This design was run with modified .lib files in place of the original ASAP7 PDK's. Gate delays, capacitances and power were changed (see the excerpt below), so these are not the results of the original ASAP7. The PDK's .lef, .gds and wire RC files are unchanged.

===== src/rtl/mxfp8_pkg.sv =====
// Shared MXFP8 (E5M2 + E8M0 scale) types and constants.
// Block layout is {scale, elements[31:0]} with element 0 in the low byte.
package mxfp8_pkg;

  localparam int K_BLK = 32;
  localparam int size = 8 + 8 * K_BLK;

  localparam int E5M2_BIAS = 15;
  localparam int E5M2_EMAX = 15;
  localparam logic [6:0] E5M2_MAXNORM = 7'h7B;
  localparam logic [7:0] MX_SCALE_NAN = 8'hFF;

  typedef logic [7:0] mxfp8_e5m2_element;

  typedef struct packed {
    logic [7:0] scale;
    mxfp8_e5m2_element [K_BLK-1:0] elements;
  } mxfp8_block;

  typedef enum logic [1:0] {
    ST_COLLECT,
    ST_QUANT,
    ST_EMIT
  } pk_state_e;

  // Shared exponent that puts the block maximum at the top E5M2 binade.
  function automatic logic [7:0] mx_scale(input logic [7:0] max_exp);
    if (max_exp > 8'(E5M2_EMAX))
      return max_exp - 8'(E5M2_EMAX);
    return 8'h00;
  endfunction

endpackage


===== src/rtl/mxfp8_e5m2_quant.sv =====
// FP32 -> E5M2 under a shared E8M0 scale, round-to-nearest-even.
// Overflow saturates to max normal; FP32 subnormals flush to signed zero.
module mxfp8_e5m2_quant
  import mxfp8_pkg::*;
(
  input  logic [31:0]       fp32,
  input  logic [7:0]        scale,
  output mxfp8_e5m2_element q
);

  logic              sgn;
  logic [7:0]        e_fp;
  logic [23:0]       sig;
  logic [23:0]       sig_sh;
  logic [23:0]       lost_mask;
  logic signed [10:0] t;
  logic [4:0]        sh;
  logic [4:0]        base;
  logic [2:0]        kept;
  logic              guard;
  logic              sticky;
  logic              rnd;
  logic [3:0]        sum;
  logic [7:0]        code;

  always_comb begin
    sgn  = fp32[31];
    e_fp = fp32[30:23];
    sig  = {1'b1, fp32[22:0]};
    t    = $signed({3'b000, e_fp}) - $signed({3'b000, scale})
         + $signed(11'(E5M2_BIAS));

    if (t >= 11'sd1)
      sh = 5'd0;
    else if (t < -11'sd22)
      sh = 5'd24;
    else
      sh = 5'(11'sd1 - t);

    sig_sh    = sig >> sh;
    lost_mask = (24'd1 << sh) - 24'd1;
    kept      = sig_sh[23:21];
    guard     = sig_sh[20];
    sticky    = (|sig_sh[19:0]) | (|(sig & lost_mask));
    rnd       = guard & (sticky | kept[0]);
    sum       = {1'b0, kept} + {3'b000, rnd};

    // Subnormals use base 1 so a round-up to 1.00 lands on exp field 1.
    base = (t >= 11'sd1) ? t[4:0] : 5'd1;
    code = {1'b0, base, 2'b00} + {4'b0000, sum} - 8'd4;

    if (scale == MX_SCALE_NAN)
      q = 8'h00;
    else if (e_fp == 8'h00)
      q = {sgn, 7'h00};
    else if (t > 11'sd30 || code > {1'b0, E5M2_MAXNORM})
      q = {sgn, E5M2_MAXNORM};
    else
      q = {sgn, code[6:0]};
  end

endmodule


===== src/rtl/mxfp8_block_packer.sv =====
// Streams FP32 in, packs 32-element MXFP8 E5M2 blocks out.
// MXFP8_PACKER_FLUSH_EN: in_last_i closes a partial block early.
module mxfp8_block_packer
  import mxfp8_pkg::*;
#(
  parameter int K = 32
) (
  input  logic            clk_i,
  input  logic            reset_i,
  input  logic            in_valid_i,
  output logic            in_ready_o,
  input  logic [31:0]     in_data_i,
  input  logic            in_last_i,
  output logic            out_valid_o,
  input  logic            out_ready_i,
  output logic [size-1:0] out_block_o
);

  localparam int IW = $clog2(K);

`ifdef MXFP8_PACKER_FLUSH_EN
  localparam logic FLUSH_EN = 1'b1;
`else
  localparam logic FLUSH_EN = 1'b0;
`endif

  pk_state_e state_q, state_d;

  logic [IW:0]   cnt_q;
  logic [IW-1:0] idx_q;
  logic [7:0]    max_exp_q;
  logic          special_q;
  logic [31:0]   buf_q [K];

  mxfp8_e5m2_element [K-1:0] stage_q;
  mxfp8_e5m2_element [K-1:0] stage_nx;
  mxfp8_block                out_q;

  logic              accept;
  logic              fill_done;
  logic              quant_done;
  logic [7:0]        in_exp;
  logic [7:0]        scale;
  logic [31:0]       q_src;
  mxfp8_e5m2_element q_elem;

  assign in_exp = in_data_i[30:23];
  assign accept = in_valid_i & ~reset_i
                & (state_q == ST_COLLECT);
  assign fill_done = accept
    & ((cnt_q == (IW+1)'(K-1)) | (in_last_i & FLUSH_EN));
  assign quant_done = (idx_q == IW'(K-1));

  assign scale = special_q ? MX_SCALE_NAN
                           : mx_scale(max_exp_q);

  // Slots past the fill count read as +0.
  assign q_src = ({1'b0, idx_q} < cnt_q) ? buf_q[idx_q]
                                         : 32'h0;

  mxfp8_e5m2_quant u_quant (
    .fp32  (q_src),
    .scale (scale),
    .q     (q_elem)
  );

  always_comb begin
    stage_nx = stage_q;
    stage_nx[idx_q] = q_elem;
  end

  always_ff @(posedge clk_i) begin
    if (reset_i)
      state_q <= ST_COLLECT;
    else
      state_q <= state_d;
  end

  always_comb begin
    state_d     = state_q;
    in_ready_o  = 1'b0;
    out_valid_o = 1'b0;
    unique case (state_q)
      ST_COLLECT: begin
        in_ready_o = ~reset_i;
        if (fill_done)
          state_d = ST_QUANT;
      end
      ST_QUANT: begin
        if (quant_done)
          state_d = ST_EMIT;
      end
      ST_EMIT: begin
        out_valid_o = 1'b1;
        if (out_ready_i)
          state_d = ST_COLLECT;
      end
      default: state_d = ST_COLLECT;
    endcase
  end

  always_ff @(posedge clk_i) begin
    if (accept)
      buf_q[cnt_q[IW-1:0]] <= in_data_i;
  end

  always_ff @(posedge clk_i) begin
    if (reset_i) begin
      cnt_q     <= '0;
      idx_q     <= '0;
      max_exp_q <= 8'h00;
      special_q <= 1'b0;
      out_q     <= '0;
    end else begin
      unique case (state_q)
        ST_COLLECT: begin
          idx_q <= '0;
          if (accept) begin
            cnt_q <= cnt_q + (IW+1)'(1);
            if (in_exp == 8'hFF)
              special_q <= 1'b1;
            else if (in_exp > max_exp_q)
              max_exp_q <= in_exp;
          end
        end
        ST_QUANT: begin
          stage_q <= stage_nx;
          idx_q   <= idx_q + IW'(1);
          if (quant_done)
            out_q <= {scale, stage_nx};
        end
        ST_EMIT: begin
          if (out_ready_i) begin
            cnt_q     <= '0;
            max_exp_q <= 8'h00;
            special_q <= 1'b0;
          end
        end
        default: ;
      endcase
    end
  end

  assign out_block_o = out_q;

endmodule

===== config.mk =====
export PLATFORM = asap7
export DESIGN_NAME = mxfp8_block_packer
export DESIGN_NICKNAME = d
export VERILOG_FILES = /design/src/rtl/mxfp8_pkg.sv /design/src/rtl/mxfp8_e5m2_quant.sv /design/src/rtl/mxfp8_block_packer.sv
export SDC_FILE = /design/constraint.sdc
export NUM_CORES = 2
export LEC_CHECK = 0
export BC_NLDM_LIB_FILES = /design/modified/asap7sc7p5t_AO_RVT_FF_nldm_211120.lib /design/modified/asap7sc7p5t_INVBUF_RVT_FF_nldm_220122.lib /design/modified/asap7sc7p5t_OA_RVT_FF_nldm_211120.lib /design/modified/asap7sc7p5t_SIMPLE_RVT_FF_nldm_211120.lib /design/modified/asap7sc7p5t_SEQ_RVT_FF_nldm_220123.lib
export BUFFER_PORTS_ARGS = -buffer_cell BUFx4_ASAP7_75t_R
export CORE_MARGIN = 2.5
export CORE_UTILIZATION = 30
export CORNER = BC
export CTS_CLUSTER_SIZE = 8
export DETAILED_ROUTE_END_ITERATION = 16
export HOLD_SLACK_MARGIN = 10.0
export PLACE_DENSITY_LB_ADDON = 0.1
export SYNTH_ARGS = -nofsm -noshare
export SYNTH_HDL_FRONTEND = slang
export SYNTH_HIERARCHICAL = 1
export SYNTH_MINIMUM_KEEP_SIZE = 0
export SYNTH_SLANG_ARGS = --single-unit

===== constraint.sdc =====
# times in ps, capacitances in fF
create_clock -name clk_i -period 1010 [get_ports clk_i]
set_input_delay 50.5 -clock clk_i [delete_from_list [all_inputs] [get_ports clk_i]]
set_output_delay 50.5 -clock clk_i [all_outputs]
set_load 3 [all_outputs]

===== asap7_excerpts/config.mk =====
# Some lines of asap7/config.mk
# The design's config.mk overrides what is set with ?=.
export DONT_USE_CELLS          = *x1p*_ASAP7* *xp*_ASAP7*
export DONT_USE_CELLS          += SDF* ICG*
export MIN_ROUTING_LAYER       ?= M2
export MIN_CLK_ROUTING_LAYER   ?= M4
export MAX_ROUTING_LAYER       ?= M7

===== asap7_excerpts/tech.lef =====
# Some lines of asap7/lef/asap7_tech_1x_201209.lef
LAYER M1
  TYPE ROUTING ;
  DIRECTION VERTICAL ;
  PITCH 0.036 ;
  WIDTH 0.018 ;
END M1
LAYER M2
  TYPE ROUTING ;
  DIRECTION HORIZONTAL ;
  WIDTH 0.018 ;
  PITCH 0.045 0.036 ;
END M2
LAYER M3
  TYPE ROUTING ;
  DIRECTION VERTICAL ;
  PITCH 0.036 ;
  WIDTH 0.018 ;
END M3
LAYER M4
  TYPE ROUTING ;
  DIRECTION HORIZONTAL ;
  PITCH 0.048 ;
  WIDTH 0.024 ;
END M4
LAYER M5
  TYPE ROUTING ;
  DIRECTION VERTICAL ;
  PITCH 0.048 ;
  WIDTH 0.024 ;
END M5
LAYER M6
  TYPE ROUTING ;
  DIRECTION HORIZONTAL ;
  PITCH 0.064 ;
  WIDTH 0.032 ;
END M6
LAYER M7
  TYPE ROUTING ;
  DIRECTION VERTICAL ;
  PITCH 0.064 ;
  WIDTH 0.032 ;
  TYPE ROUTING ;
  DIRECTION VERTICAL ;
END M7
# Some lines of asap7/lef/asap7sc7p5t_28_R_1x_220121a.lef
SITE asap7sc7p5t
  CLASS CORE ;
  SIZE 0.054 BY 0.270 ;
END asap7sc7p5t

===== asap7_excerpts/setRC.tcl =====
# Some lines of asap7/setRC.tcl
# Resistance in kohm and capacitance in fF, per um of wire. Final timing uses extracted values instead.
set_layer_rc -layer M2 -resistance 4.62311E-02 -capacitance 1.84542E-01
set_layer_rc -layer M3 -resistance 3.63251E-02 -capacitance 1.53955E-01
set_layer_rc -layer M4 -resistance 2.03083E-02 -capacitance 1.89434E-01
set_layer_rc -layer M5 -resistance 1.93005E-02 -capacitance 1.71593E-01
set_layer_rc -layer M6 -resistance 1.18619E-02 -capacitance 1.76146E-01
set_layer_rc -layer M7 -resistance 1.25311E-02 -capacitance 1.47030E-01
set_wire_rc -signal -resistance 3.23151E-02 -capacitance 1.73323E-01
set_wire_rc -clock -resistance 5.13971E-02 -capacitance 1.44549E-01

===== asap7_excerpts/modified/cells.lib =====
/* Modified .lib (not the original ASAP7 values) */
/* An excerpt, not the whole library; the values are the modified ones that the flow read. It holds,
   for a selection of cell families, the type with the most instances after synthesis. Some cells of
   the worst setup path after synthesis are included. Delay tables are given for some arcs of that
   path, cut to the rows and columns near its slews and loads. Where several tables fit an arc's
   edges, the slowest sets its delay; tables that set no delay on this path are left out. Further
   tables are examples, with their first few index points only. Units and nominal conditions, the
   same in each file, are given once. Other cells, attributes and tables are omitted. */
/* /design/modified/asap7sc7p5t_AO_RVT_FF_nldm_211120.lib (modified) */
library (asap7sc7p5t_AO_RVT_FF_nldm_211120) {
  delay_model : table_lookup;
  capacitive_load_unit (1,ff);
  leakage_power_unit : "1pW";
  time_unit : "1ps";
  voltage_unit : "1V";
  nom_voltage : 0.77;
  lu_table_template (delay_template_7x7_x1) {
    variable_1 : input_net_transition;
    variable_2 : total_output_net_capacitance;
  }
  power_lut_template (power_template_7x7_x1) {
    variable_1 : input_transition_time;
    variable_2 : total_output_net_capacitance;
  }
  cell (AO21x1_ASAP7_75t_R) {
    area : 0.08748;
    leakage_power () {
      value : 90.2166;
    }
    pin (Y) {
      direction : output;
      function : "(A1 * A2) + (B)";
      max_capacitance : 46.08;
      internal_power () {
        related_pin : "B";
        when : "(!A1 * !A2)";
        rise_power (power_template_7x7_x1) {
          index_1 ("5, 10, 20");
          index_2 ("0.72, 1.44");
          values ( \
            "0.107124, 0.112164", \
            "0.101981, 0.106127", \
            "0.0989688, 0.102728" \
          );
        }
      }
    }
    pin (A1) {
      direction : input;
      capacitance : 0.75641;
    }
    pin (A2) {
      direction : input;
      capacitance : 0.773691;
    }
    pin (B) {
      direction : input;
      capacitance : 0.774045;
    }
  }
  cell (AO222x2_ASAP7_75t_R) {
    area : 0.17496;
    pin (Y) {
      direction : output;
      function : "(A1 * A2) + (B1 * B2) + (C1 * C2)";
      max_capacitance : 92.16;
      timing () {
        related_pin : "B2";
        timing_sense : positive_unate;
        timing_type : combinational;
        when : "(A1 * !A2 * B1 * C1 * !C2)";
        cell_fall (delay_template_7x7_x1) {
          index_1 ("20, 40, 80");
          index_2 ("1.44, 2.88, 5.76");
          values ( \
            "58.2299, 63.6421, 72.2305", \
            "66.3413, 71.7756, 80.3083", \
            "79.4016, 85.0672, 93.7288" \
          );
        }
      }
    }
    pin (A1) {
      direction : input;
      capacitance : 0.746651;
    }
    pin (A2) {
      direction : input;
      capacitance : 0.705008;
    }
    pin (B1) {
      direction : input;
      capacitance : 0.741971;
    }
    pin (B2) {
      direction : input;
      capacitance : 0.685348;
    }
    pin (C1) {
      direction : input;
      capacitance : 0.795883;
    }
    pin (C2) {
      direction : input;
      capacitance : 0.743411;
    }
  }
}
/* /design/modified/asap7sc7p5t_INVBUF_RVT_FF_nldm_220122.lib (modified) */
library (asap7sc7p5t_INVBUF_RVT_FF_nldm_211120) {
  lu_table_template (delay_template_7x7_x1) {
    variable_1 : input_net_transition;
    variable_2 : total_output_net_capacitance;
  }
  cell (BUFx2_ASAP7_75t_R) {
    area : 0.0729;
    leakage_power () {
      value : 53.0569;
    }
    pin (Y) {
      direction : output;
      function : "A";
      max_capacitance : 92.16;
      timing () {
        related_pin : "A";
        timing_sense : positive_unate;
        timing_type : combinational;
        cell_rise (delay_template_7x7_x1) {
          index_1 ("20, 40");
          index_2 ("5.76, 11.52");
          values ( \
            "20.9091, 27.8133", \
            "24.2887, 31.2588" \
          );
        }
      }
    }
    pin (A) {
      direction : input;
      capacitance : 0.577042;
    }
  }
  cell (INVx1_ASAP7_75t_R) {
    area : 0.04374;
    leakage_power () {
      value : 18.5912;
    }
    pin (Y) {
      direction : output;
      function : "!A";
      max_capacitance : 46.08;
    }
    pin (A) {
      direction : input;
      capacitance : 0.827296;
    }
  }
  cell (INVx2_ASAP7_75t_R) {
    area : 0.05832;
    pin (Y) {
      direction : output;
      function : "!A";
      max_capacitance : 92.16;
      timing () {
        related_pin : "A";
        timing_sense : negative_unate;
        timing_type : combinational;
        cell_fall (delay_template_7x7_x1) {
          index_1 ("10, 20, 40, 80");
          index_2 ("2.88, 5.76, 11.52");
          values ( \
            "12.7054, 18.4084, 29.5254", \
            "16.2453, 23.3491, 34.667", \
            "20.8359, 30.3211, 44.5244", \
            "26.3162, 38.9227, 58.3376" \
          );
        }
      }
    }
    pin (A) {
      direction : input;
      capacitance : 1.59774;
    }
  }
}
/* /design/modified/asap7sc7p5t_OA_RVT_FF_nldm_211120.lib (modified) */
library (asap7sc7p5t_OA_RVT_FF_nldm_211120) {
  lu_table_template (delay_template_7x7_x1) {
    variable_1 : input_net_transition;
    variable_2 : total_output_net_capacitance;
  }
  cell (OA211x2_ASAP7_75t_R) {
    area : 0.11664;
    leakage_power () {
      value : 61.5272;
    }
    pin (Y) {
      direction : output;
      function : "(A1 * B * C) + (A2 * B * C)";
      max_capacitance : 92.16;
      timing () {
        related_pin : "B";
        timing_sense : positive_unate;
        timing_type : combinational;
        when : "(A1 * A2 * C)";
        cell_fall (delay_template_7x7_x1) {
          index_1 ("5, 10, 20");
          index_2 ("1.44, 2.88, 5.76");
          values ( \
            "26.0823, 29.0188, 33.6834", \
            "27.6976, 30.6307, 35.306", \
            "30.8878, 33.8251, 38.5022" \
          );
        }
      }
    }
    pin (A1) {
      direction : input;
      capacitance : 0.579048;
    }
    pin (A2) {
      direction : input;
      capacitance : 0.610348;
    }
    pin (B) {
      direction : input;
      capacitance : 0.467608;
    }
    pin (C) {
      direction : input;
      capacitance : 0.478569;
    }
  }
}
/* /design/modified/asap7sc7p5t_SIMPLE_RVT_FF_nldm_211120.lib (modified) */
library (asap7sc7p5t_SIMPLE_RVT_FF_nldm_250407) {
  lu_table_template (delay_template_7x7) {
    variable_1 : input_net_transition;
    variable_2 : total_output_net_capacitance;
  }
  power_lut_template (power_template_7x7) {
    variable_1 : input_transition_time;
    variable_2 : total_output_net_capacitance;
  }
  cell (AND3x1_ASAP7_75t_R) {
    area : 0.08748;
    cell_leakage_power : 43.2031;
    leakage_power () {
      value : 43.2031;
    }
    pin (Y) {
      direction : output;
      function : "(A * B * C)";
      max_capacitance : 46.08;
    }
    pin (A) {
      direction : input;
      capacitance : 0.816653;
    }
    pin (B) {
      direction : input;
      capacitance : 0.765559;
    }
    pin (C) {
      direction : input;
      capacitance : 0.806771;
    }
  }
  cell (AND3x2_ASAP7_75t_R) {
    area : 0.10206;
    pin (Y) {
      direction : output;
      function : "(A * B * C)";
      max_capacitance : 92.16;
      timing () {
        related_pin : "A";
        timing_sense : positive_unate;
        timing_type : combinational;
        cell_fall (delay_template_7x7) {
          index_1 ("20, 40");
          index_2 ("1.44, 2.88");
          values ( \
            "22.4443, 25.3286", \
            "27.9237, 30.967" \
          );
        }
      }
    }
    pin (A) {
      direction : input;
      capacitance : 0.817657;
    }
    pin (B) {
      direction : input;
      capacitance : 0.765419;
    }
    pin (C) {
      direction : input;
      capacitance : 0.806898;
    }
  }
  cell (FAx1_ASAP7_75t_R) {
    area : 0.20412;
    pin (CON) {
      direction : output;
      function : "(!A * !B) + (!A * !CI) + (!B * !CI)";
      max_capacitance : 46.08;
      timing () {
        related_pin : "CI";
        timing_sense : negative_unate;
        timing_type : combinational;
        when : "(A * !B)";
        cell_fall (delay_template_7x7) {
          index_1 ("20, 40, 80");
          index_2 ("2.88, 5.76, 11.52");
          values ( \
            "38.7095, 57.3862, 94.4568", \
            "48.1401, 67.1187, 104.198", \
            "61.4617, 85.1704, 123.839" \
          );
        }
      }
    }
    pin (SN) {
      direction : output;
      function : "(A * B * !CI) + (A * !B * CI) + (!A * B * CI) + (!A * !B * !CI)";
      max_capacitance : 46.08;
    }
    pin (A) {
      direction : input;
      capacitance : 2.6154;
    }
    pin (B) {
      direction : input;
      capacitance : 2.86973;
    }
    pin (CI) {
      direction : input;
      capacitance : 2.11365;
    }
  }
  cell (MAJx2_ASAP7_75t_R) {
    area : 0.13122;
    cell_leakage_power : 75.4583;
    leakage_power () {
      value : 75.4583;
    }
    pin (Y) {
      direction : output;
      function : "(A * B) + (A * C) + (B * C)";
      max_capacitance : 92.16;
    }
    pin (A) {
      direction : input;
      capacitance : 0.844914;
    }
    pin (B) {
      direction : input;
      capacitance : 1.6009;
    }
    pin (C) {
      direction : input;
      capacitance : 1.37864;
    }
  }
  cell (NAND2x1_ASAP7_75t_R) {
    area : 0.08748;
    cell_leakage_power : 65.7205;
    leakage_power () {
      value : 65.7205;
    }
    pin (Y) {
      direction : output;
      function : "(!A) + (!B)";
      max_capacitance : 46.08;
      timing () {
        related_pin : "A";
        timing_sense : negative_unate;
        timing_type : combinational;
        cell_rise (delay_template_7x7) {
          index_1 ("5, 10, 20, 40");
          index_2 ("0.72, 1.44, 2.88, 5.76");
          values ( \
            "11.1671, 14.0504, 19.655, 30.6649", \
            "13.5273, 16.4278, 22.0706, 33.1212", \
            "17.7038, 21.1549, 27.0202, 38.0907", \
            "23.7492, 28.1845, 35.8268, 48.2256" \
          );
        }
      }
    }
    pin (A) {
      direction : input;
      capacitance : 1.18688;
    }
    pin (B) {
      direction : input;
      capacitance : 1.1886;
    }
  }
  cell (NOR2x1_ASAP7_75t_R) {
    area : 0.08748;
    cell_leakage_power : 27.065;
    leakage_power () {
      value : 27.065;
    }
    pin (Y) {
      direction : output;
      function : "(!A * !B)";
      max_capacitance : 46.08;
      timing () {
        related_pin : "A";
        timing_sense : negative_unate;
        timing_type : combinational;
        cell_rise (delay_template_7x7) {
          index_1 ("5, 10");
          index_2 ("0.72, 1.44");
          values ( \
            "7.82545, 10.0042", \
            "9.23107, 11.4793" \
          );
        }
      }
      internal_power () {
        related_pin : "B";
        rise_power (power_template_7x7) {
          index_1 ("5, 10, 20");
          index_2 ("0.72, 1.44");
          values ( \
            "0.501188, 0.512771", \
            "0.488311, 0.497916", \
            "0.486035, 0.490909" \
          );
        }
      }
    }
    pin (A) {
      direction : input;
      capacitance : 1.15481;
    }
    pin (B) {
      direction : input;
      capacitance : 1.17044;
    }
  }
  cell (OR3x1_ASAP7_75t_R) {
    area : 0.08748;
    cell_leakage_power : 73.5348;
    leakage_power () {
      value : 73.5348;
    }
    pin (Y) {
      direction : output;
      function : "(A) + (B) + (C)";
      max_capacitance : 46.08;
    }
    pin (A) {
      direction : input;
      capacitance : 0.823656;
    }
    pin (B) {
      direction : input;
      capacitance : 0.772616;
    }
    pin (C) {
      direction : input;
      capacitance : 0.814298;
    }
  }
  cell (OR4x1_ASAP7_75t_R) {
    area : 0.10206;
    pin (Y) {
      direction : output;
      function : "(A) + (B) + (C) + (D)";
      max_capacitance : 46.08;
      timing () {
        related_pin : "D";
        timing_sense : positive_unate;
        timing_type : combinational;
        cell_fall (delay_template_7x7) {
          index_1 ("10, 20");
          index_2 ("0.72, 1.44, 2.88");
          values ( \
            "24.9588, 27.6906, 32.1575", \
            "26.3897, 29.129, 33.5957" \
          );
        }
      }
    }
    pin (A) {
      direction : input;
      capacitance : 0.827732;
    }
    pin (B) {
      direction : input;
      capacitance : 0.773193;
    }
    pin (C) {
      direction : input;
      capacitance : 0.771541;
    }
    pin (D) {
      direction : input;
      capacitance : 0.794358;
    }
  }
  cell (XNOR2x2_ASAP7_75t_R) {
    area : 0.16038;
    cell_leakage_power : 125.036;
    leakage_power () {
      value : 125.036;
    }
    pin (Y) {
      direction : output;
      function : "(A * B) + (!A * !B)";
      max_capacitance : 92.16;
    }
    pin (A) {
      direction : input;
      capacitance : 1.12553;
    }
    pin (B) {
      direction : input;
      capacitance : 1.05491;
    }
  }
  cell (XOR2x1_ASAP7_75t_R) {
    area : 0.17496;
    pin (Y) {
      direction : output;
      function : "(A * !B) + (!A * B)";
      max_capacitance : 46.08;
      timing () {
        related_pin : "B";
        timing_sense : positive_unate;
        timing_type : combinational;
        when : "!A";
        cell_fall (delay_template_7x7) {
          index_1 ("20, 40");
          index_2 ("1.44, 2.88, 5.76");
          values ( \
            "28.3747, 31.4758, 36.7582", \
            "34.6685, 37.8813, 43.2655" \
          );
        }
      }
    }
    pin (A) {
      direction : input;
      capacitance : 1.76847;
    }
    pin (B) {
      direction : input;
      capacitance : 1.7648;
    }
  }
}
/* /design/modified/asap7sc7p5t_SEQ_RVT_FF_nldm_220123.lib (modified) */
library (asap7sc7p5t_SEQ_RVT_FF_nldm_220123) {
  lu_table_template (delay_template_7x7) {
    variable_1 : input_net_transition;
    variable_2 : total_output_net_capacitance;
  }
  power_lut_template (passive_power_template_7x1) {
    variable_1 : input_transition_time;
  }
  cell (DFFHQNx1_ASAP7_75t_R) {
    area : 0.2916;
    leakage_power () {
      value : 100.968;
    }
    pin (QN) {
      direction : output;
      function : "IQN";
      max_capacitance : 46.08;
      timing () {
        related_pin : "CLK";
        timing_sense : non_unate;
        timing_type : rising_edge;
        cell_rise (delay_template_7x7) {
          index_1 ("5, 10");
          index_2 ("1.44, 2.88, 5.76, 11.52");
          values ( \
            "42.2783, 48.4875, 58.8804, 77.0729", \
            "44.026, 50.2423, 60.6586, 78.866" \
          );
        }
      }
    }
    pin (CLK) {
      direction : input;
      capacitance : 0.615972;
      internal_power () {
        when : "(!D * !QN)";
        fall_power (passive_power_template_7x1) {
          index_1 ("5, 10, 20");
          values ( \
            "0.810231, 0.803691, 0.79787" \
          );
        }
      }
    }
    pin (D) {
      direction : input;
      capacitance : 0.733193;
    }
    ff (IQN,IQNN) {
      clocked_on : "CLK";
      next_state : "!D";
    }
  }
}

The following results are with the modified .lib, not the original.
# Word level (Yosys, flattened, before mapping)
# Memories as Yosys holds them, arrays and structs flattened. A register that Yosys moved wholly into a read port is not among the register bits.
# Cells that the tools add are included.
totals:
  reg_bits: 542
  latch_bits: 0
  mem_bits_rw: 1024
  romBits: 0
  input_bits: 37
  out_inout_bits: 266
  word_cells: 164
  n_memories: 1
memory_table:
  columns: ["memory", "words", "width", "read_ports", "rd_ports_with_merged_regs", "wr", "line_no", "rtl"]
  rows:
  - ["buf_q", 32, 32, 1, 1, 1, "mxfp8_block_packer.sv:33", "logic [31:0] buf_q [K];"]
classes:
  addsub: 10
  multipliers: 0
  div: 0
  magnitude_cmp: 9
  n_eq_ne: 13
  n_shift: 2
  muxes: 37
  n_bitwise: 8
  n_reduce_logical: 14
op_table:
  columns: ["cell", "n"]
  rows:
  - ["256-bit bitwise mux", 1]
  - ["8-bit two-way mux", 9]
  - ["8-bit demux with 5-bit select", 1]
  - ["32-bit two-way mux", 1]
  - ["5-bit two-way mux", 5]
  - ["24-bit AND", 1]
  - ["24-bit OR reduction", 1]
  - ["1-bit by 5-bit left shift with 24-bit output (first input constant)", 1]
  - ["24-bit by 5-bit >> shifter with 24-bit output", 1]
  - ["24-bit by 1-bit subtractor with 24-bit output (second input constant)", 1]
  - ["20-bit OR reduction", 1]
  - ["8-bit equality test (second input constant)", 2]
  - ["8-bit case mux with 2 select lines", 1]
  - ["7-bit two-way mux", 2]
  - ["6-bit two-way mux", 2]
  - ["6-bit case mux with 2 select lines", 1]
  - ["11-bit by 2-bit >= comparator with 1-bit output (second input constant)", 1]
  - ["11-bit by 6-bit greater-than comparator with 1-bit output (second input constant)", 1]
  - ["11-bit by 6-bit < comparator with 1-bit output (second input constant)", 1]
  - ["9-bit by 5-bit adder with 10-bit output (second input constant)", 1]
  - ["2-bit inequality test (second input constant)", 5]
  - ["5-bit case mux with 2 select lines", 1]
  - ["8-bit by 8-bit subtractor with 9-bit output", 1]
  - ["7-bit by 4-bit adder with 8-bit output", 1]
  - ["33 further kinds", 50]

# Longest topological paths before layout
logic_depth:
  word_depth: 25
  mapped_depth: 34
  depth_no_buf: 26

# Modules after synthesis
# Netlist, hierarchy kept.
modules_own_cells:
  columns: ["module", "instances", "cells_per_inst", "area_per_inst_um2", "seq_area_each_um2"]
  rows:
  - ["mxfp8_block_packer", 1, 8320, 1036.930, 455.771]
  - ["mxfp8_e5m2_quant", 1, 344, 37.296, 0.000]

# Least setup slack after synthesis
# Ideal clock, no wire load.
synth_path:
  kind: "register to register"
  from: "reg idx_q[3]"
  to: "reg out_q, in the netlist out_block_o[168]"
  setup_time_ps: 12.1
  arrival_ps: 960.6
  required_time_ps: 997.9
  slack_ps: 37.3
  stages_incl_launch_ff: 29
  path_buffers: 3
  period_less_slack_ps: 972.7
  cell_sequence: "DFFHQNx1 INVx2 AO222x2 OA21x2 NAND2x1 BUFx2 AND3x1 BUFx3 INVx2 NAND2x1 FAx1 AND2x2 AO221x1 AOI22x1 NAND2x1 AO211x2 OA31x2 OR4x1 AND2x2 AO32x2 AND3x2 AO21x2 XOR2x1 AO32x1 OA21x2 BUFx2 OR3x1 AO21x1 OA211x2"
synth_between:
  elab_chain_len: 23
  elab_cells_between_ends: 37
  cone_classes: "add/sub (7); order compare (7); eq/ne (1); shift (2); mux (10); bitwise (4); reduce/logical (6)"
synth_lines:
  columns: ["item", "line_no", "rtl"]
  rows:
  - ["start: declaration", "mxfp8_block_packer.sv:30", "logic [IW-1:0] idx_q;"]
  - ["start signal: assignment", "mxfp8_block_packer.sv:128", "idx_q <= idx_q + IW'(1);"]
  - ["5-bit by 6-bit < comparator with 1-bit output (*)", "mxfp8_block_packer.sv:58", "assign q_src = ({1'b0, idx_q} < cnt_q) ? buf_q[idx_q]"]
  - ["32-bit two-way mux (*)", "mxfp8_block_packer.sv:58", null]
  - ["net q_src[23]", "mxfp8_block_packer.sv:44", "logic [31:0] q_src;"]
  - ["8-bit by 8-bit subtractor with 9-bit output", "mxfp8_e5m2_quant.sv:30", "t = $signed({3'b000, e_fp}) - $signed({3'b000, scale})"]
  - ["9-bit by 5-bit adder with 10-bit output", "mxfp8_e5m2_quant.sv:31", "+ $signed(11'(E5M2_BIAS));"]
  - ["11-bit by 6-bit < comparator with 1-bit output or 2-bit by 5-bit subtractor with 5-bit output (tied branches)", "mxfp8_e5m2_quant.sv:35, mxfp8_e5m2_quant.sv:38", null]
  - ["5-bit two-way mux", "mxfp8_e5m2_quant.sv:35", "else if (t < -11'sd22)"]
  - ["5-bit two-way mux", "mxfp8_e5m2_quant.sv:33", "if (t >= 11'sd1)"]
  - ["(+9 left out)", null, null]
  - ["8-bit by 3-bit subtractor with 8-bit output", "mxfp8_e5m2_quant.sv:50", "code = {1'b0, base, 2'b00} + {4'b0000, sum} - 8'd4;"]
  - ["8-bit by 7-bit greater-than comparator with 1-bit output", "mxfp8_e5m2_quant.sv:56", "else if (t > 11'sd30 || code > {1'b0, E5M2_MAXNORM})"]
  - ["1-bit logical OR", "mxfp8_e5m2_quant.sv:56", null]
  - ["7-bit two-way mux", "mxfp8_e5m2_quant.sv:56", null]
  - ["7-bit two-way mux (*)", "mxfp8_e5m2_quant.sv:54", "else if (e_fp == 8'h00)"]
  - ["8-bit two-way mux (*)", "mxfp8_e5m2_quant.sv:52", "if (scale == MX_SCALE_NAN)"]
  - ["net q_elem[0]", "mxfp8_block_packer.sv:45", "mxfp8_e5m2_element q_elem;"]
  - ["256-bit bitwise mux (*)", "mxfp8_block_packer.sv:69", "stage_nx[idx_q] = q_elem;"]
  - ["end signal: assignment", "mxfp8_block_packer.sv:130", "out_q <= {scale, stage_nx};"]
  - ["end: declaration", "mxfp8_block_packer.sv:37", "mxfp8_block out_q;"]
# The timed path passes the listed nets; every way through them passes the cells marked *.
# A chain may end at the register's enable or synchronous reset.

# Cells and area after synthesis, for the excerpt's cell types
synth_cells_by_type:
  columns: ["lib_cell", "n", "area_um2"]
  rows:
  - ["DFFHQNx1", 1563, 455.771]
  - ["AO21x1", 1337, 116.961]
  - ["NOR2x1", 1279, 111.887]
  - ["INVx1", 842, 36.829]
  - ["BUFx2", 791, 57.664]
  - ["NAND2x1", 789, 69.022]
  - ["OA211x2", 757, 88.296]
  - ["OR3x1", 374, 32.718]
  - ["AND3x1", 213, 18.633]
  - ["XNOR2x2", 28, 4.491]
  - ["OR4x1", 20, 2.041]
  - ["MAJx2", 4, 0.525]
  - ["INVx2", 3, 0.175]
  - ["XOR2x1", 2, 0.350]
  - ["FAx1", 1, 0.204]
  - ["AO222x2", 1, 0.175]
  - ["AND3x2", 1, 0.102]
  - ["types not in the excerpt (33)", 659, 78.382]
  - ["total", 8664, 1074.225]

# Worst setup path after synthesis, arc by arc
# Ideal clock, no wire load.
synth_launch:
  kind: "register to register"
  launch_clk_at_ps: 0.0
synth_path_arcs:
  columns: ["lib_cell", "arc", "edge_in_out", "input_slew_ps", "load_fF", "arc_delay_ps", "t_out_ps"]
  rows:
  - ["DFFHQNx1", "CLK->QN", "rise->rise", 0.0, 4.97, 54.2, 54.2]
  - ["INVx2", "A->Y", "rise->fall", 42.8, 6.59, 33.0, 87.3]
  - ["AO222x2", "B2->Y", "fall->fall", 41.6, 0.69, 64.0, 151.3]
  - ["OA21x2", "A2->Y", "fall->fall", 16.4, 1.15, 20.1, 171.4]
  - ["NAND2x1", "A->Y", "fall->rise", 7.6, 3.36, 22.8, 194.2]
  - ["BUFx2", "A->Y", "rise->rise", 36.2, 8.16, 26.5, 220.7]
  - ["AND3x1", "A->Y", "rise->rise", 24.5, 0.69, 27.7, 248.4]
  - ["BUFx3", "A->Y", "rise->rise", 12.6, 6.11, 16.6, 265.1]
  - ["INVx2", "A->Y", "rise->fall", 13.7, 3.31, 14.9, 280.0]
  - ["NAND2x1", "A->Y", "fall->rise", 18.5, 2.11, 23.2, 303.2]
  - ["FAx1", "CI->CON", "rise->fall", 28.4, 4.75, 54.9, 358.1]
  - ["AND2x2", "B->Y", "fall->fall", 96.2, 0.65, 41.7, 399.8]
  - ["(+5 left out)", null, null, null, null, null, null]
  - ["OR4x1", "D->Y", "fall->fall", 13.3, 2.42, 31.2, 618.5]
  - ["AND2x2", "A->Y", "fall->fall", 17.7, 2.94, 28.9, 647.4]
  - ["AO32x2", "B1->Y", "fall->fall", 14.8, 3.27, 54.6, 702.0]
  - ["AND3x2", "A->Y", "fall->fall", 26.2, 2.57, 26.4, 728.4]
  - ["AO21x2", "A2->Y", "fall->fall", 13.0, 3.21, 37.7, 766.1]
  - ["XOR2x1", "B->Y", "fall->fall", 22.2, 1.45, 29.1, 795.2]
  - ["AO32x1", "A1->Y", "fall->fall", 20.0, 2.48, 47.5, 842.7]
  - ["OA21x2", "A1->Y", "fall->fall", 29.4, 1.98, 23.3, 866.0]
  - ["BUFx2", "A->Y", "fall->fall", 10.0, 9.46, 22.7, 888.7]
  - ["OR3x1", "A->Y", "fall->fall", 23.3, 0.77, 21.9, 910.5]
  - ["AO21x1", "A2->Y", "fall->fall", 8.6, 0.46, 23.6, 934.1]
  - ["OA211x2", "B->Y", "fall->fall", 10.7, 0.73, 26.5, 960.6]
synth_path_end:
  arrival_ps: 960.6
  required_time_ps: 997.9
  slack_ps: 37.3

The following results are with the modified .lib, not the original.
==> results.json <==
{
  "run_status": "finished clean",
  "fillers": 16200,
  "grt_first_pass_wirelength_mm": 43.4,
  "p_seq_share_pct": 38.8,
  "clk_pin_slew_ps": 9,
  "dpl_worst_slack_ps": -28.6,
  "antennaDiodeCount": 0,
  "worst-setup-path-type": "flip-flop to flip-flop",
  "hold_viol": 0,
  "async_reset_ff_share_pct": 0,
  "clock_latency_ps": 100,
  "htree_num_levels": 4,
  "instances_no_fill": 9315,
  "post_drt_wl_per_cell_um": 3.33,
  "die_h_um": 64.8,
  "hpwl_mm": 17.9,
  "drive_gt1_share_pct": 23.0,
  "numPortBuffers": 301,
  "avgViaCountPerCell": 7.98,
  "cp.depth": 27,
  "wirelength_mm": 31.0,
  "relSlewSlack_pct": 0.593,
  "fin_ws_ps": 4.23,
  "drc_errors": 0,
  "antenna_left": 0,
  "fin_nets": 8663,
  "critPathBufInv": 5,
  "core-area_um2": 3550,
  "synthTopCellsByArea": "DFFHQNx1 42%, AO21x1 11%, NOR2x1 10%, OA211x2 8.2%, NAND2x1 6.4%",
  "pwr-share-clk_pct": 48.6,
  "fp.dieW_um": 64.8,
  "crit_fanout": 76,
  "grt.total_usage_pct": 8.48,
  "synth_compound_area_share_pct": 23.3,
  "p_sw_share_pct": 24.8,
  "max_stage_delay_ps": 68,
  "synth_cell_type_count": 50,
  "yosysSeqAreaShare_pct": 42.4,
  "cts_made_buffers": 217,
  "intPower_mw": 5.43,
  "register_area_um2": 456,
  "root_buffer": "BUFx16f",
  "p_switching_mw": 1.79,
  "period_share_pct": 99.6,
  "cts.path.max_buffers": 4,
  "cpMostUsedCell": "OR3x1",
  "synthAdderAreaFrac_pct": 0.0679,
  "drv_slew": 0,
  "irDropWorstVdd_mv": 3.33,
  "firstDrtPassIters": 4,
  "setup_tns_ps": 0,
  "multi_input_area_um2": 524,
  "rows": 220,
  "synth_ff_type": "DFFHQNx1",
  "yosysTopAreaCellShare_pct": 42.4,
  "synth-simple-area-share_pct": 24.5,
  "reg2reg_depth": 27,
  "synth.largest_area_cell": "DFFHQNx1",
  "holdPathStages": 3,
  "via_count": 74400,
  "drv_cap": 0,
  "fmax_mhz": 994,
  "synthesis.area_um2": 1070,
  "dp_cells": 8957,
  "ys_ff_latch": 1563,
  "overflow": 0,
  "synth.avg_cell_area_um2": 0.124,
  "critPathTopFamily": "simple AND/OR/NAND/NOR gates",
  "finish.utilization_pct": 33.5,
  "cp-start-kind": "flip-flop",
  "layout_min_cycle_time_ps": 1006,
  "comb_power_share_pct": 12.6,
  "first_global_vias": 63900,
  "end_kind": "flip-flop",
  "setup_viol": 0,
  "synth_xor_area_share_pct": 0.604,
  "yosys_warnings": 33,
  "synth_comb_area_leader": "simple AND/OR/NAND/NOR gates",
  "worst_pin_slew_ps": 318,
  "power_mw": 7.22,
  "dieArea_um2": 4200,
  "grt_start_max_net_pins": 133,
  "drtIter0Drc": 1605,
  "fin_skew_ps": 16.9,
  "gp_congestion": 0.553,
  "synthCells": 8664,
  "p_leak_nw": 593,
  "cts_tree": "built",
  "clock_sinks": 1563,
  "initial_core_util_pct": 30.3,
  "powerDensity_nw_per_um2": 6070,
  "syn_nets": 8702,
  "area_delta_synth_final_pct": 10.7,
  "pin_count": 303,
  "cp_slowest_cell": "DFFHQNx3",
  "critPathArrivalTime_ps": 1083,
  "hold_path.class": "input pin to flip-flop",
  "crit_required_ps": 1088
}
-- synthesized netlist by cell type, types with 5 or more instances --
library cell  number
OA211x2          757
BUFx2            791
BUFx6f             7
NAND2x1          789
AND2x2           131
OA21x2           130
NOR2x1          1279
DFFHQNx1        1563
OR2x2             47
OAI21x1           17
OR4x1             20
AOI22x1            6
AOI21x1           12
OR3x1            374
XNOR2x2           28
XOR2x2             7
AO221x1            8
AND3x1           213
AND5x1             6
OR5x1             40
AO21x1          1337
INVx1            842
AND4x1            67
OA31x2             5
AOI211x1         118
AO31x2             6
BUFx3             16
-- worst paths after layout --
kind	start	endpoint	slack, ps
worst max register to register	flip-flop	out_block_o[169]$_SDFFE_PP0P_	4
worst min-delay path	in_data_i[23]	buf_q[5][23]$_DFFE_PP_	28
worst min register to register	stage_q[31]$_DFFE_PP_	stage_q[31]$_DFFE_PP_	54
worst max-delay path	flip-flop	out_block_o[169]$_SDFFE_PP0P_	4
-- through the flow --
step           hold WS (ps)  area (um2)
6_report               28.4        1190
2_1_floorplan          52.5        1070
4_1_cts                10.2        1190
3_3_place_gp           53.7        1080
3_5_place_dp           53.6        1080
5_1_grt                22.0        1190
-- worst min-delay path, stage by stage --
cell	delay, ps
BUFx2	11
BUFx4	26
AO21x1	41
-- cells by family after synthesis --
group           after synthesis
fa+ha+maj                     5
xor+xnor                     40
buf+inv                    1664
simple gates               2975
flops                      1563
compound gates             2417
-- placed cells by master, fill, tap and decap left out, drive strengths merged, types with 118 or more instances in the layout --
cell type	instances
INV	852
AND3	214
AND2	133
OA21	130
OR3	375
AO21	1340
OA211	757
DFFHQN	1563
BUF	795
NOR2	1279
NAND2	792
AOI211	118
-- metal layers --
| metal | routed length [um] | track usage [%] |
|---|---|---|
| M2 | 13900 | 21.0 |
| M5 | 738 | 1.47 |
| M6 | 0 | 0 |
| M3 | 14600 | 17.1 |
| M4 | 1800 | 1.56 |
| M7 | 0 | 0 |
-- cell type report --
class                   count  share of cell area, %
well taps                 662                   1.62
clock buffers             238                   8.03
flip-flops and latches   1563                   38.3
repair buffers            557                   4.61
clock inverters             9                  0.228
inverters                 849                   3.15
multi-input cells        5437                   44.0
-- flip-flops by register name, summed over array words and instances (netlist names), named ones only --
register,flops
stage_q,248
state_q,2
buf_q,1024
cnt_q,6
max_exp_q,8
out_block_o,264
special_q,1
idx_q,5
-- repair_timing --
item	in CTS	in global routing
pin swaps	3	5
setup buffers	6	13
endpoints found under the hold margin	887	0
endpoints found under the setup margin	42	77
hold buffers	90	0
resized for setup	4	18
-- power by group through the flow --
| stage | combinational (mW) | clock (mW) | sequential [mW] |
|---|---|---|---|
| 6_report | 0.913 | 3.51 | 2.80 |
| 5_1_grt | 0.953 | 3.65 | 2.80 |
| 4_1_cts | 0.898 | 3.55 | 2.80 |
| 3_5_place_dp | 0.883 | 0 | 2.86 |
| 3_3_place_gp | 0.885 | 0 | 2.86 |
| 2_1_floorplan | 0.763 | 0 | 2.85 |
No activity file was read; power rests on OpenSTA's default activity.
